[config.mk]
export PLATFORM = asap7
export DESIGN_NAME = ft_fifo_responder_flat
export DESIGN_NICKNAME = d
export VERILOG_FILES = /design/src/rtl/ft_fifo_if.sv /design/src/rtl/ft_fifo_responder.sv /design/src/flat_wrapper.sv
export SDC_FILE = /design/constraint.sdc
export NUM_CORES = 1
export LEC_CHECK = 0
export ABC_AREA = 1
export BUFFER_PORTS_ARGS = -buffer_cell BUFx2_ASAP7_75t_R
export CAP_MARGIN = 25
export CELL_PAD_IN_SITES_DETAIL_PLACEMENT = 1
export CELL_PAD_IN_SITES_GLOBAL_PLACEMENT = 2
export CORE_MARGIN = 0.75
export CORE_UTILIZATION = 38
export CORNER = WC
export CTS_CLUSTER_DIAMETER = 20
export DETAILED_ROUTE_END_ITERATION = 12
export PLACE_DENSITY_LB_ADDON = 0.2
export SETUP_SLACK_MARGIN = 2.0
export SYNTH_ARGS = -nofsm -noshare
export SYNTH_HDL_FRONTEND = slang
export SYNTH_SLANG_ARGS = --single-unit
[constraint.sdc]
# times in ps, capacitances in fF
create_clock -name clk -period 579 [get_ports clk]
set_input_delay 0 -clock clk [delete_from_list [all_inputs] [get_ports clk]]
set_output_delay 0 -clock clk [all_outputs]
set_load 10 [all_outputs]
[src/rtl/ft_fifo_if.sv]
// FT2232H synchronous 245-FIFO pin bundle plus the host-side byte streams.
// The responder (slave) drives status and read data; the FPGA/host side (master) drives strobes and pushes.
interface ft_fifo_if #(
    parameter int DW = 8
);
    logic          RXF;
    logic          TXE;
    logic          OE;
    logic          RD;
    logic          WR;
    logic [DW-1:0] DOUT;
    logic          DOUT_EN;
    logic [DW-1:0] DIN;
    logic          h_wr_valid;
    logic [DW-1:0] h_wr_data;
    logic          h_wr_ready;
    logic          h_rd_valid;
    logic [DW-1:0] h_rd_data;
    logic          h_rd_ready;

    modport slave (
        output RXF, TXE, DOUT, DOUT_EN, h_wr_ready, h_rd_valid, h_rd_data,
        input  OE, RD, WR, DIN, h_wr_valid, h_wr_data, h_rd_ready
    );

    modport master (
        input  RXF, TXE, DOUT, DOUT_EN, h_wr_ready, h_rd_valid, h_rd_data,
        output OE, RD, WR, DIN, h_wr_valid, h_wr_data, h_rd_ready
    );
endinterface

[src/rtl/ft_fifo_responder.sv]
// Stand-in for the FT2232H sync 245-FIFO: an RX buffer the FPGA reads with RD/OE
// and a TX buffer the FPGA fills with WR, each fed/drained by a host byte stream.
module ft_fifo_responder #(
    parameter int DW       = 8,
    parameter int RX_DEPTH = 16,
    parameter int TX_DEPTH = 16,
    localparam int RXAW    = $clog2(RX_DEPTH),
    localparam int TXAW    = $clog2(TX_DEPTH),
    localparam int RXCW    = RXAW + 1,
    localparam int TXCW    = TXAW + 1
) (
    input  logic            clk,
    input  logic            rst_n,
    ft_fifo_if.slave        bus,
    output logic [RXCW-1:0] rx_count,
    output logic [TXCW-1:0] tx_count,
    output logic            rd_err,
    output logic            wr_err
);
    logic [DW-1:0]   rx_mem_q [RX_DEPTH];
    logic [DW-1:0]   tx_mem_q [TX_DEPTH];

    logic [RXAW-1:0] rx_wr_ptr_q, rx_wr_ptr_d, rx_rd_ptr_q, rx_rd_ptr_d;
    logic [TXAW-1:0] tx_wr_ptr_q, tx_wr_ptr_d, tx_rd_ptr_q, tx_rd_ptr_d;
    logic [RXCW-1:0] rx_count_q, rx_count_d;
    logic [TXCW-1:0] tx_count_q, tx_count_d;
    logic            rxf_q, rxf_d, txe_q, txe_d;
    logic            h_wr_ready_q, h_wr_ready_d, h_rd_valid_q, h_rd_valid_d;
    logic            dout_en_q, dout_en_d;
    logic [DW-1:0]   dout_q, dout_d, h_rd_data_q, h_rd_data_d;
    logic            rd_err_q, rd_err_d, wr_err_q, wr_err_d;

    logic            rx_push_s, rx_pop_s, rd_bad_s;
    logic            tx_push_s, tx_pop_s, wr_bad_s;

    // Strobe qualification uses only pre-edge registered status, so flags and counts never disagree.
    always_comb begin
        rx_push_s = bus.h_wr_valid & h_wr_ready_q;
        rx_pop_s  = ~bus.RD & dout_en_q & ~rxf_q;
        rd_bad_s  = ~bus.RD & (rxf_q | ~dout_en_q);
        tx_push_s = ~bus.WR & ~txe_q;
        tx_pop_s  = h_rd_valid_q & bus.h_rd_ready;
        wr_bad_s  = ~bus.WR & txe_q;
    end

    // RX next state: pointers, occupancy, post-edge status and the head byte shown on DOUT.
    always_comb begin
        rx_wr_ptr_d = rx_wr_ptr_q;
        rx_rd_ptr_d = rx_rd_ptr_q;
        rx_count_d  = rx_count_q;
        if (rx_push_s) begin
            rx_wr_ptr_d = rx_wr_ptr_q + RXAW'(1'b1);
        end else begin
            rx_wr_ptr_d = rx_wr_ptr_q;
        end
        if (rx_pop_s) begin
            rx_rd_ptr_d = rx_rd_ptr_q + RXAW'(1'b1);
        end else begin
            rx_rd_ptr_d = rx_rd_ptr_q;
        end
        case ({rx_push_s, rx_pop_s})
            2'b10:   rx_count_d = rx_count_q + RXCW'(1'b1);
            2'b01:   rx_count_d = rx_count_q - RXCW'(1'b1);
            default: rx_count_d = rx_count_q;
        endcase
        rxf_d        = (rx_count_d == {RXCW{1'b0}});
        h_wr_ready_d = (rx_count_d < RXCW'(RX_DEPTH));
        dout_en_d    = ~bus.OE;
        // A byte pushed into the slot that becomes the head is not in the memory yet.
        if (rx_push_s && (rx_wr_ptr_q == rx_rd_ptr_d)) begin
            dout_d = bus.h_wr_data;
        end else begin
            dout_d = rx_mem_q[rx_rd_ptr_d];
        end
        rd_err_d = rd_err_q | rd_bad_s;
    end

    // TX next state: mirrors RX with the FPGA as producer and the host as consumer.
    always_comb begin
        tx_wr_ptr_d = tx_wr_ptr_q;
        tx_rd_ptr_d = tx_rd_ptr_q;
        tx_count_d  = tx_count_q;
        if (tx_push_s) begin
            tx_wr_ptr_d = tx_wr_ptr_q + TXAW'(1'b1);
        end else begin
            tx_wr_ptr_d = tx_wr_ptr_q;
        end
        if (tx_pop_s) begin
            tx_rd_ptr_d = tx_rd_ptr_q + TXAW'(1'b1);
        end else begin
            tx_rd_ptr_d = tx_rd_ptr_q;
        end
        case ({tx_push_s, tx_pop_s})
            2'b10:   tx_count_d = tx_count_q + TXCW'(1'b1);
            2'b01:   tx_count_d = tx_count_q - TXCW'(1'b1);
            default: tx_count_d = tx_count_q;
        endcase
        txe_d        = (tx_count_d == TXCW'(TX_DEPTH));
        h_rd_valid_d = (tx_count_d != {TXCW{1'b0}});
        if (tx_push_s && (tx_wr_ptr_q == tx_rd_ptr_d)) begin
            h_rd_data_d = bus.DIN;
        end else begin
            h_rd_data_d = tx_mem_q[tx_rd_ptr_d];
        end
        wr_err_d = wr_err_q | wr_bad_s;
    end

    // Buffer storage; contents need no reset because pointers and counts define validity.
    always_ff @(posedge clk) begin
        if (rx_push_s) begin
            rx_mem_q[rx_wr_ptr_q] <= bus.h_wr_data;
        end
        if (tx_push_s) begin
            tx_mem_q[tx_wr_ptr_q] <= bus.DIN;
        end
    end

    // Control and status registers.
    always_ff @(posedge clk or negedge rst_n) begin
        if (!rst_n) begin
            rx_wr_ptr_q  <= {RXAW{1'b0}};
            rx_rd_ptr_q  <= {RXAW{1'b0}};
            tx_wr_ptr_q  <= {TXAW{1'b0}};
            tx_rd_ptr_q  <= {TXAW{1'b0}};
            rx_count_q   <= {RXCW{1'b0}};
            tx_count_q   <= {TXCW{1'b0}};
            rxf_q        <= 1'b1;
            txe_q        <= 1'b1;
            h_wr_ready_q <= 1'b0;
            h_rd_valid_q <= 1'b0;
            dout_en_q    <= 1'b0;
            dout_q       <= {DW{1'b0}};
            h_rd_data_q  <= {DW{1'b0}};
            rd_err_q     <= 1'b0;
            wr_err_q     <= 1'b0;
        end else begin
            rx_wr_ptr_q  <= rx_wr_ptr_d;
            rx_rd_ptr_q  <= rx_rd_ptr_d;
            tx_wr_ptr_q  <= tx_wr_ptr_d;
            tx_rd_ptr_q  <= tx_rd_ptr_d;
            rx_count_q   <= rx_count_d;
            tx_count_q   <= tx_count_d;
            rxf_q        <= rxf_d;
            txe_q        <= txe_d;
            h_wr_ready_q <= h_wr_ready_d;
            h_rd_valid_q <= h_rd_valid_d;
            dout_en_q    <= dout_en_d;
            dout_q       <= dout_d;
            h_rd_data_q  <= h_rd_data_d;
            rd_err_q     <= rd_err_d;
            wr_err_q     <= wr_err_d;
        end
    end

    assign bus.RXF        = rxf_q;
    assign bus.TXE        = txe_q;
    assign bus.DOUT       = dout_q;
    assign bus.DOUT_EN    = dout_en_q;
    assign bus.h_wr_ready = h_wr_ready_q;
    assign bus.h_rd_valid = h_rd_valid_q;
    assign bus.h_rd_data  = h_rd_data_q;
    assign rx_count       = rx_count_q;
    assign tx_count       = tx_count_q;
    assign rd_err         = rd_err_q;
    assign wr_err         = wr_err_q;
endmodule

[src/flat_wrapper.sv]
// flat-port wrapper written by rule: the top's interface ports become plain ports
module ft_fifo_responder_flat 
#(
    parameter int DW       = 8,
    parameter int RX_DEPTH = 16,
    parameter int TX_DEPTH = 16,
    localparam int RXAW    = $clog2(RX_DEPTH),
    localparam int TXAW    = $clog2(TX_DEPTH),
    localparam int RXCW    = RXAW + 1,
    localparam int TXCW    = TXAW + 1
)
  (clk, rst_n, rx_count, tx_count, rd_err, wr_err, bus_RXF, bus_TXE, bus_DOUT, bus_DOUT_EN, bus_h_wr_ready, bus_h_rd_valid, bus_h_rd_data, bus_OE, bus_RD, bus_WR, bus_DIN, bus_h_wr_valid, bus_h_wr_data, bus_h_rd_ready);
  ft_fifo_if #(.DW(DW)) bus_i ();
  input  logic clk;
  input  logic rst_n;
  output logic [RXCW-1:0] rx_count;
  output logic [TXCW-1:0] tx_count;
  output logic rd_err;
  output logic wr_err;
  output wire logic [$bits(bus_i.RXF)-1:0] bus_RXF;
  output wire logic [$bits(bus_i.TXE)-1:0] bus_TXE;
  output wire logic [$bits(bus_i.DOUT)-1:0] bus_DOUT;
  output wire logic [$bits(bus_i.DOUT_EN)-1:0] bus_DOUT_EN;
  output wire logic [$bits(bus_i.h_wr_ready)-1:0] bus_h_wr_ready;
  output wire logic [$bits(bus_i.h_rd_valid)-1:0] bus_h_rd_valid;
  output wire logic [$bits(bus_i.h_rd_data)-1:0] bus_h_rd_data;
  input wire logic [$bits(bus_i.OE)-1:0] bus_OE;
  input wire logic [$bits(bus_i.RD)-1:0] bus_RD;
  input wire logic [$bits(bus_i.WR)-1:0] bus_WR;
  input wire logic [$bits(bus_i.DIN)-1:0] bus_DIN;
  input wire logic [$bits(bus_i.h_wr_valid)-1:0] bus_h_wr_valid;
  input wire logic [$bits(bus_i.h_wr_data)-1:0] bus_h_wr_data;
  input wire logic [$bits(bus_i.h_rd_ready)-1:0] bus_h_rd_ready;
  assign bus_RXF = bus_i.RXF;
  assign bus_TXE = bus_i.TXE;
  assign bus_DOUT = bus_i.DOUT;
  assign bus_DOUT_EN = bus_i.DOUT_EN;
  assign bus_h_wr_ready = bus_i.h_wr_ready;
  assign bus_h_rd_valid = bus_i.h_rd_valid;
  assign bus_h_rd_data = bus_i.h_rd_data;
  assign bus_i.OE = bus_OE;
  assign bus_i.RD = bus_RD;
  assign bus_i.WR = bus_WR;
  assign bus_i.DIN = bus_DIN;
  assign bus_i.h_wr_valid = bus_h_wr_valid;
  assign bus_i.h_wr_data = bus_h_wr_data;
  assign bus_i.h_rd_ready = bus_h_rd_ready;
  ft_fifo_responder #(.DW(DW), .RX_DEPTH(RX_DEPTH), .TX_DEPTH(TX_DEPTH)) u_core (.clk(clk), .rst_n(rst_n), .bus(bus_i), .rx_count(rx_count), .tx_count(tx_count), .rd_err(rd_err), .wr_err(wr_err));
endmodule
# Word level (Yosys, flattened, before mapping)

Memory sizes are Yosys's and may differ from the RTL's. A register that Yosys moved wholly into a read port is not among the register bits.
Index checks and enable logic that the tools add are counted.

Bits in registers: 33
Bits in latches: 0
Memory bits (writable): 256
Memory bits (read-only): 0
Output and inout bits: 33
Word-level logic and storage cells: 57
Memories kept: 2

Memories:

| name            | depth | bits a word | rd ports | clocked after memory_dff | write ports | RTL line                | source |
|---|---|---|---|---|---|---|---|
| u_core.rx_mem_q | 16    | 8           | 1        | 1                        | 1           | ft_fifo_responder.sv:20 | `logic [DW-1:0] rx_mem_q [RX_DEPTH];` |
| u_core.tx_mem_q | 16    | 8           | 1        | 1                        | 1           | ft_fifo_responder.sv:21 | `logic [DW-1:0] tx_mem_q [TX_DEPTH];` |

Add/sub/neg operators: 8
$mul: 0
Div/mod/pow operators: 0
Magnitude comparators: 1
Equality and inequality tests: 5
Shifts and indexed selects: 0
Multiplexer cells: 8
Bitwise operators: 16
Reductions and logical operators: 4

Operator list:

| cell                                                 | number |
|---|---|
| case mux 5 bit (2 select lines)                      | 2 |
| adder 4 x 1 -> 4 bit (second input constant)         | 4 |
| adder 5 x 1 -> 5 bit (second input constant)         | 2 |
| subtractor 5 x 1 -> 5 bit (second input constant)    | 2 |
| 2-to-1 mux 4 bit                                     | 2 |
| AND 1 bit                                            | 7 |
| NOT 1 bit                                            | 6 |
| equality test 5 bit (second input constant)          | 1 |
| logical NOT 5 bit                                    | 1 |
| < comparator 5 bit (second input constant)           | 1 |
| nonzero test 5 bit                                   | 1 |
| equality test 2 x 1 -> 1 bit (second input constant) | 2 |
| equality test 2 bit (second input constant)          | 2 |
| 2-to-1 mux 1 bit                                     | 4 |
| bitwise OR 1 bit                                     | 3 |
| logical NOT 1 bit                                    | 2 |

# Longest topological paths before layout

Gate-level depths: netlist of run 1.

Depth after elaboration: 6
Mapped depth: 13

# Worst setup path before layout of run 1

No wires, ideal clock.

Path kind: flip-flop to flip-flop
Start point: reg u_core.txe_q (netlist: u_core.bus.TXE)
End point: reg u_core.h_rd_valid_q (netlist: u_core.bus.h_rd_valid)
Setup time: 13.8 ps
Arrival time: 672.1 ps
Setup slack: -106.9 ps
Cell stages (with the launch flop): 14
Buffers on the path: 1
Path through: DFFASRHQNx1 INVx1 NOR2x1 BUFx4f NOR2x1 INVx1 FAx1 INVx1 FAx1 NAND2x1 OA21x2 AND2x2 INVx1 OR4x1

Longest elaborated chain between the ends: 5

Ends and longest elaborated chain:

| element                                                             | RTL line                 | source |
|---|---|---|
| from (decl)                                                         | ft_fifo_responder.sv:27  | `logic rxf_q, rxf_d, txe_q, txe_d;` |
| from (signal assigned)                                              | ft_fifo_responder.sv:144 | `txe_q <= txe_d;` |
| NOT 1 bit *                                                         | ft_fifo_responder.sv:41  | `tx_push_s = ~bus.WR & ~txe_q;` |
| AND 1 bit *                                                         | ft_fifo_responder.sv:41  |  |
| equality test 2 x 1 -> 1 bit or equality test 2 bit (tied branches) | ft_fifo_responder.sv:93  | `case ({tx_push_s, tx_pop_s})` |
| case mux 5 bit (2 select lines) *                                   | ft_fifo_responder.sv:93  |  |
| nonzero test 5 bit *                                                | ft_fifo_responder.sv:99  | `h_rd_valid_d = (tx_count_d != {TXCW{1'b0}});` |
| net u_core.h_rd_valid_d                                             | ft_fifo_responder.sv:28  | `logic h_wr_ready_q, h_wr_ready_d, h_rd_valid_q, h_rd_valid_d;` |
| to (signal assigned)                                                | ft_fifo_responder.sv:146 | `h_rd_valid_q <= h_rd_valid_d;` |
| to (decl)                                                           | ft_fifo_responder.sv:28  |  |

Mark *: on every way through the listed nets, which the timed path passes. The rest lies on a longest branch.
A chain may end at the register's enable or synchronous reset.

# Final worst setup path of run 1

Start point: reg u_core.dout_en_q (netlist: u_core.bus.DOUT_EN)
End point: reg u_core.dout_q[2] (netlist: u_core.bus.DOUT[2]), read port of u_core.rx_mem_q

Longest elaborated chain between the ends: 3

Ends and longest elaborated chain:

| element                 | RTL line                 | source |
|---|---|---|
| from (decl)             | ft_fifo_responder.sv:29  | `logic dout_en_q, dout_en_d;` |
| from (signal assigned)  | ft_fifo_responder.sv:147 | `dout_en_q <= dout_en_d;` |
| AND 1 bit (2 in series) | ft_fifo_responder.sv:39  | `rx_pop_s = ~bus.RD & dout_en_q & ~rxf_q;` |
| 2-to-1 mux 4 bit        | ft_fifo_responder.sv:56  | `if (rx_pop_s) begin` |
| to (decl)               | ft_fifo_responder.sv:30  | `logic [DW-1:0] dout_q, dout_d, h_rd_data_q, h_rd_data_d;` |

Every way passes these cells.

==> flow_metrics.tcl, run 1 <==
set metrics [dict create \
    core-area_sq_um 596 \
    hp-class "primary input to flop" \
    ys_warn_count 1 \
    hpwl_mm 3.59 \
    dp.cells 1998 \
    areaGrowthSynthToFinish_pct 8.92 \
    cts_tree "built" \
    hold_viol 0 \
    route.detailed.drc 0 \
    pre_cts_ws_ps 14.7 \
    postRouteAntennaNets 0 \
    grt_pass1_wl_mm 8.61 \
    worst_ir_drop_vdd_mv 3.70 \
    viasPerCell 7.63 \
    drtIter0Drc 334 \
    io_pins 56 \
    clock_sinks 305 \
    htree_levels 1 \
    netlist_area_sq_um 229 \
    n_antenna_cell 0 \
    finalWirelength_mm 5.72 \
    globalplace.congestion 0.557 \
    cts_buffers 20 \
    vias 16100 \
    cts_root_buf "BUFx8" \
    holdWs_ps 6.47 \
    tightest_slew_ps 255 \
    clk_latency_ps 129 \
    dieArea_sq_um 679 \
    die_h_um 26.1 \
    maxCapViolCount 0 \
    fin_crit_ps 550 \
    fin_crit_sh_pct 94.9 \
    netlist_top_cells_area "DFFHQNx1, AO21x1, NOR2x1" \
    seq_power_share_pct 34.9 \
    m3_length_mm 2.46 \
    worstPathRequired_ps 673 \
    initial_utilization_pct 38.5 \
    firstDrtPassIters 3 \
    syn_area_per_cell_sq_um 0.127 \
    yosys_register_bits 305 \
    power_mw 3.24 \
    total_leakage_power_nw 2610 \
    pwr-share-comb_pct 52.3 \
    syn_inst 1803 \
    clk_pin_slew_ps 21 \
    wirelength_m2_mm 2.81 \
    internal-power_mw 1.91 \
    finalSetupTns_ps 0 \
    grt_pass1_vias 14700 \
    swShare_pct 41.0 \
    max_freq_ghz 1.82 \
    floorplan.rows 90 \
    rsz0062_at_grt "no" \
    maxSlewHeadroom_pct 20.3 \
    worstPathMaxFanout 13 \
    grt.overflow.total 0 \
    wl_m4_um 387 \
    synth_ff_type "DFFHQNx1" \
    synth_top_area_share_pct 32.6 \
    clockPowerShare_pct 12.8 \
    io_buffers 55 \
    setup_slack_ps 29.5 \
    status "completed" \
    grt_max_degree 49 \
    powerDensity_nw_per_um2 13000 \
    wire_per_inst_um 2.71 \
    drive_gt1_share_pct 15.7 \
    fp.dieW_um 26.1 \
    skew_ps 11.9 \
    drv_slew 0 \
    nNetsFinal 1942 \
    ys_top_cells_by_count "AO21x1, NOR2x1, DFFHQNx1" \
    synth_top_cell_by_area "DFFHQNx1" \
    cp-start-kind "flop" \
    synth_seq_area_share_pct 40.7 \
    yosysUniqueCellTypes 33 \
    final_cells 2109 \
    worstSetupEndpointType "flop" \
    clk_path_buf_depth 3 \
    yosysMostFrequentCell "AO21x1" \
    synth_async_sr_flop_share_pct 16.1 \
    arrival_ps 643 \
    setup_viol 0 \
    grt_usage_pct 10.1 \
    switchingPower_mw 1.33 \
    worst-setup-path-type "flop to flop" \
]
==> sequential cells by signal, indices dropped and copies added, names as in the netlist <==
name and count:
u_core.bus.DOUT 8, u_core.bus.DOUT_EN 1, u_core.bus.RXF 1, u_core.bus.TXE 1
u_core.bus.h_rd_data 8, u_core.bus.h_rd_valid 1, u_core.bus.h_wr_ready 1, u_core.rd_err 1
u_core.rx_count 5, u_core.rx_mem_q 128, u_core.rx_rd_ptr_q 4, u_core.rx_wr_ptr_q 4
u_core.tx_count 5, u_core.tx_mem_q 128, u_core.tx_rd_ptr_q 4, u_core.tx_wr_ptr_q 4
u_core.wr_err 1
==> power groups by stage <==
stage	clock network [mW]	logic, mW	registers (mW)
floorplan	0	1.47	1.12
global placement	0	1.67	1.14
detailed placement	0	1.68	1.15
CTS	0.420	1.69	1.13
global route	0.436	1.78	1.15
finish	0.414	1.69	1.13
==> through the flow <==
stage	area, sq um	utilization (%)
floorplan	232	-
global placement	235	39.5
detailed placement	235	39.5
CTS	249	41.9
global route	250	41.9
finish	250	41.9
==> area by class of cell <==
cell class / instances / area [sq um]
inverters: 130 / 6.01
clock inverters: 4 / 0.262
repair buffers: 208 / 16.6
well taps: 180 / 5.25
flip-flops and latches: 305 / 93.2
tie cells: 49 / 2.14
multi-input cells: 1201 / 118
clock buffers: 32 / 8.24
fillers: 3623 / 346
==> per-layer routing <==
layer | part of all wire [%] | global-route usage (%)
M2 | 49 | 29.1
M3 | 43 | 18.0
M4 | 6.8 | 1.35
M5 | 1.0 | 1.01
M6 | 0 | 0
M7 | 0 | 0
==> what timing repair did <==
item | 4_1_cts | 5_1_grt
setup endpoints to repair | 0 | 8
setup buffers | 0 | 1
endpoints found under the hold margin | 319 | 0
hold buffers | 74 | 0
==> cell usage in the layout, fill, tap and decap left out, types with 2 or more instances in the layout <==
cell type,count
AO21x1,476
NOR2x1,297
DFFHQNx1,256
BUFx2,174
AOI21x1,138
OAI21x1,121
INVx1,117
AND3x1,55
DFFASRHQNx1,49
TIEHIx1,49
NAND2x1,32
BUFx3,21
NOR3x1,20
BUFx16f,18
XOR2x2,14
BUFx6f,12
INVx3,9
AOI211x1,8
INVx2,7
NAND2x2,6
NOR2x2,6
AND2x2,6
OA21x2,6
BUFx5,6
FAx1,4
BUFx8,4
XNOR2x2,2
OR2x2,2
NAND3x2,2
OR3x1,2
BUFx10,2
BUFx24,2
==> worst max-delay path: stages (launching register included) <==
cell,delay [ps]
DFFASRHQNx1,119
INVx3,33
NAND3x2,22
BUFx2,52
OAI21x1,37
NAND2x1,53
BUFx6f,55
AOI21x1,29
OAI21x1,22
AOI21x1,31
NOR2x1,29
AOI21x1,21
==> kinds of logic after synthesis <==
| family | Yosys count | share of synthesized area [%] |
|---|---|---|
| DFF | 305 | 40.7 |
| other | 1 | 0.0191 |
| xor gates and xnor gates | 16 | 1.12 |
| adders and majority gates | 4 | 0.356 |
| AOI/OAI and AO/OA | 750 | 32.3 |
| buffers and inverters | 296 | 7.99 |
| and+or+nand+nor | 431 | 17.6 |
==> worst paths after layout <==
check,slack (ps),from,endpoint,depth (start not counted)
setup / recovery,29,u_core.bus.DOUT_EN$_DFF_PN0_,u_core.bus.DOUT[2]$_DFF_PN0_,11
hold / removal,6,bus_RD,u_core.rx_rd_ptr_q[0]$_DFF_PN0_,5
setup reg to reg,29,u_core.bus.DOUT_EN$_DFF_PN0_,u_core.bus.DOUT[2]$_DFF_PN0_,11
hold reg to reg,97,u_core.tx_wr_ptr_q[2]$_DFFE_PN0P_,u_core.tx_wr_ptr_q[2]$_DFFE_PN0P_,1
max in group asynchronous,378,rst_n,u_core.bus.RXF$_DFF_PN1_,8
min in group asynchronous,26,rst_n,u_core.bus.h_rd_valid$_DFF_PN0_,7
Note: power is estimated with default switching activity, not from simulation.
==> run 2: changes to the inputs <==
- clock period: 579 -> 475 ps (I/O delays scaled with it)
==> flow_metrics.tcl, run 2 (synthesized netlist as in run 1, its figures left out) <==
set metrics [dict create \
    status "complete, but fails checks" \
    violations "setup timing" \
    power_mw 4.09 \
    postRouteAntennaNets 0 \
    finalWirelength_mm 5.73 \
    core-area_sq_um 596 \
    viasPerCell 7.27 \
    min_to "u_core.bus.DOUT[4]$_DFF_PN0_" \
    htree_levels 1 \
    globalplace.congestion 0.562 \
    worstPathMaxFanout 3 \
    worst_ir_drop_vdd_mv 5.40 \
    grt_max_degree 33 \
    nNetsFinal 2036 \
    grt_pass1_wl_mm 8.57 \
    dr.max_layer_used "M5" \
    max_freq_ghz 1.95 \
    drtIter0Drc 311 \
    cts_buffers 20 \
    firstDrtPassIters 3 \
    clk_path_buf_depth 3 \
    r2r_slack_ps -38 \
    fin_area_sq_um 262 \
    dieArea_sq_um 679 \
    dpl-instance-area_sq_um 245 \
    tightest_slew_ps 247 \
    final_util_pct 43.9 \
    final_common_cell "AO21x1" \
    maxCapViolCount 0 \
    arrival_ps 615 \
    clock_sinks 305 \
    hold_viol 0 \
    reg_top3 "u_core.rx_mem_q x128, u_core.tx_mem_q x128" \
    fp.dieW_um 26.1 \
    cts_tree "built" \
    route.detailed.drc 0 \
    reg2reg_depth 12 \
    wirelength_m2_mm 2.27 \
    worstSetupEndpointType "flop" \
    powerDensity_nw_per_um2 15600 \
    wire_per_inst_um 2.60 \
    hold_start "bus_h_wr_data[4]" \
    worstPathRequired_ps 577 \
    hpwl_mm 3.85 \
    hp-class "primary input to flop" \
    areaGrowthSynthToFinish_pct 14.2 \
    n_antenna_cell 0 \
    maxSlewHeadroom_pct 22.8 \
    wl_m4_um 234 \
    fin_crit_ps 513 \
    cp-start-kind "flop" \
    vias 16000 \
    io_pins 56 \
    reg2reg_to "u_core.bus.TXE$_DFF_PN1_" \
    total_leakage_power_nw 2890 \
    fin_crit_sh_pct 108 \
    setup_viol 23 \
    floorplan.rows 90 \
    grt.overflow.total 0 \
    skew_ps 13.4 \
    most-common-layout-cells "AO21x1, NOR2x1, DFFHQNx1" \
    io_buffers 55 \
    holdPathStages 5 \
    cts_root_buf "BUFx8" \
    clk_latency_ps 131 \
    drv_slew 0 \
    grt_pass1_vias 15400 \
    rsz0062_at_grt "yes" \
    drive_gt1_share_pct 20.3 \
    reg2reg_from "u_core.bus.TXE$_DFF_PN1_" \
    initial_utilization_pct 38.5 \
    setup_slack_ps -38.3 \
    pre_cts_ws_ps -57.0 \
    clk_pin_slew_ps 24 \
    worst-setup-path-type "flop to flop" \
    m3_length_mm 3.12 \
    grt_usage_pct 10.1 \
    die_h_um 26.1 \
]
[run 2: cell count changes in the layout (fill, tap and decap cells not counted), moves of 4 or more]
cell	change
BUFx2	+19
BUFx3	+20
BUFx4f	+4
BUFx6f	+49
NOR3x1	-6
NOR3x2	+6
[run 2: metrics by stage]
stage	hold slack [ps]	std cells	TNS, ps
final	2.63	2203	-466
after global placement	13.6	2076	-473
after detailed placement	13.9	2076	-615
after global routing	0.134	2203	-942
after floorplan	-42.8	1851	-1794
after CTS	1.01	2195	-465
[run 2: final cells by class]
type	count	area [sq um]
Timing Repair Buffer	302	27.8
Clock buffer	32	7.54
Multi-Input combinational cell	1201	119
Sequential cell	305	93.2
Inverter	130	6.07
Tie cell	49	2.14
Fill cell	3709	334
Clock inverter	4	0.510
Tap cell	180	5.25
[run 2: worst max path at each step]
stage | slack [ps] | startpoint | to | depth (start not counted)
after CTS | -41 | u_core.bus.DOUT_EN$_DFF_PN0_ | u_core.bus.RXF$_DFF_PN1_ | 10
after global placement | -43 | u_core.bus.RXF$_DFF_PN1_ | u_core.bus.RXF$_DFF_PN1_ | 9
after detailed placement | -57 | u_core.bus.RXF$_DFF_PN1_ | u_core.bus.RXF$_DFF_PN1_ | 9
after global routing | -64 | u_core.bus.TXE$_DFF_PN1_ | u_core.bus.TXE$_DFF_PN1_ | 12
final | -38 | u_core.bus.TXE$_DFF_PN1_ | u_core.bus.TXE$_DFF_PN1_ | 12
after floorplan | -123 | u_core.bus.TXE$_DFF_PN1_ | u_core.bus.h_rd_valid$_DFF_PN0_ | 13
[run 2: worst max-delay path: stages, from the launching register on]
cell	delay (ps)
DFFASRHQNx1	104
INVx3	24
NOR2x2	22
NOR2x2	22
INVx3	16
FAx1	39
INVx1	31
FAx1	51
BUFx2	46
AO21x1	29
XOR2x2	47
NOR2x1	17
AND3x1	36
[run 2: metal layers]
metal / global-route usage [%] / up-vias
M1: - / 6313
M2: 22.3 / 9112
M3: 23.5 / 494
M4: 1.08 / 90
M5: 1.36 / 0
M6: 0 / 0
M7: 0 / -
[run 2: where the power goes]
part           switching (mW)  total [mW]  leakage [nW]  internal [mW]
Combinational            1.22        2.24          1800           1.01
Sequential              0.212        1.37           931           1.16
Clock                   0.217       0.475           163          0.257
[run 2: repair_timing]
action | 4_1_cts | 5_1_grt
endpoints found under the setup margin | 23 | 27
pin swaps | 13 | 13
setup buffers | 10 | 8
hold buffers | 73 | 0
hold endpoints to repair | 332 | 0
gates cloned | 0 | 1
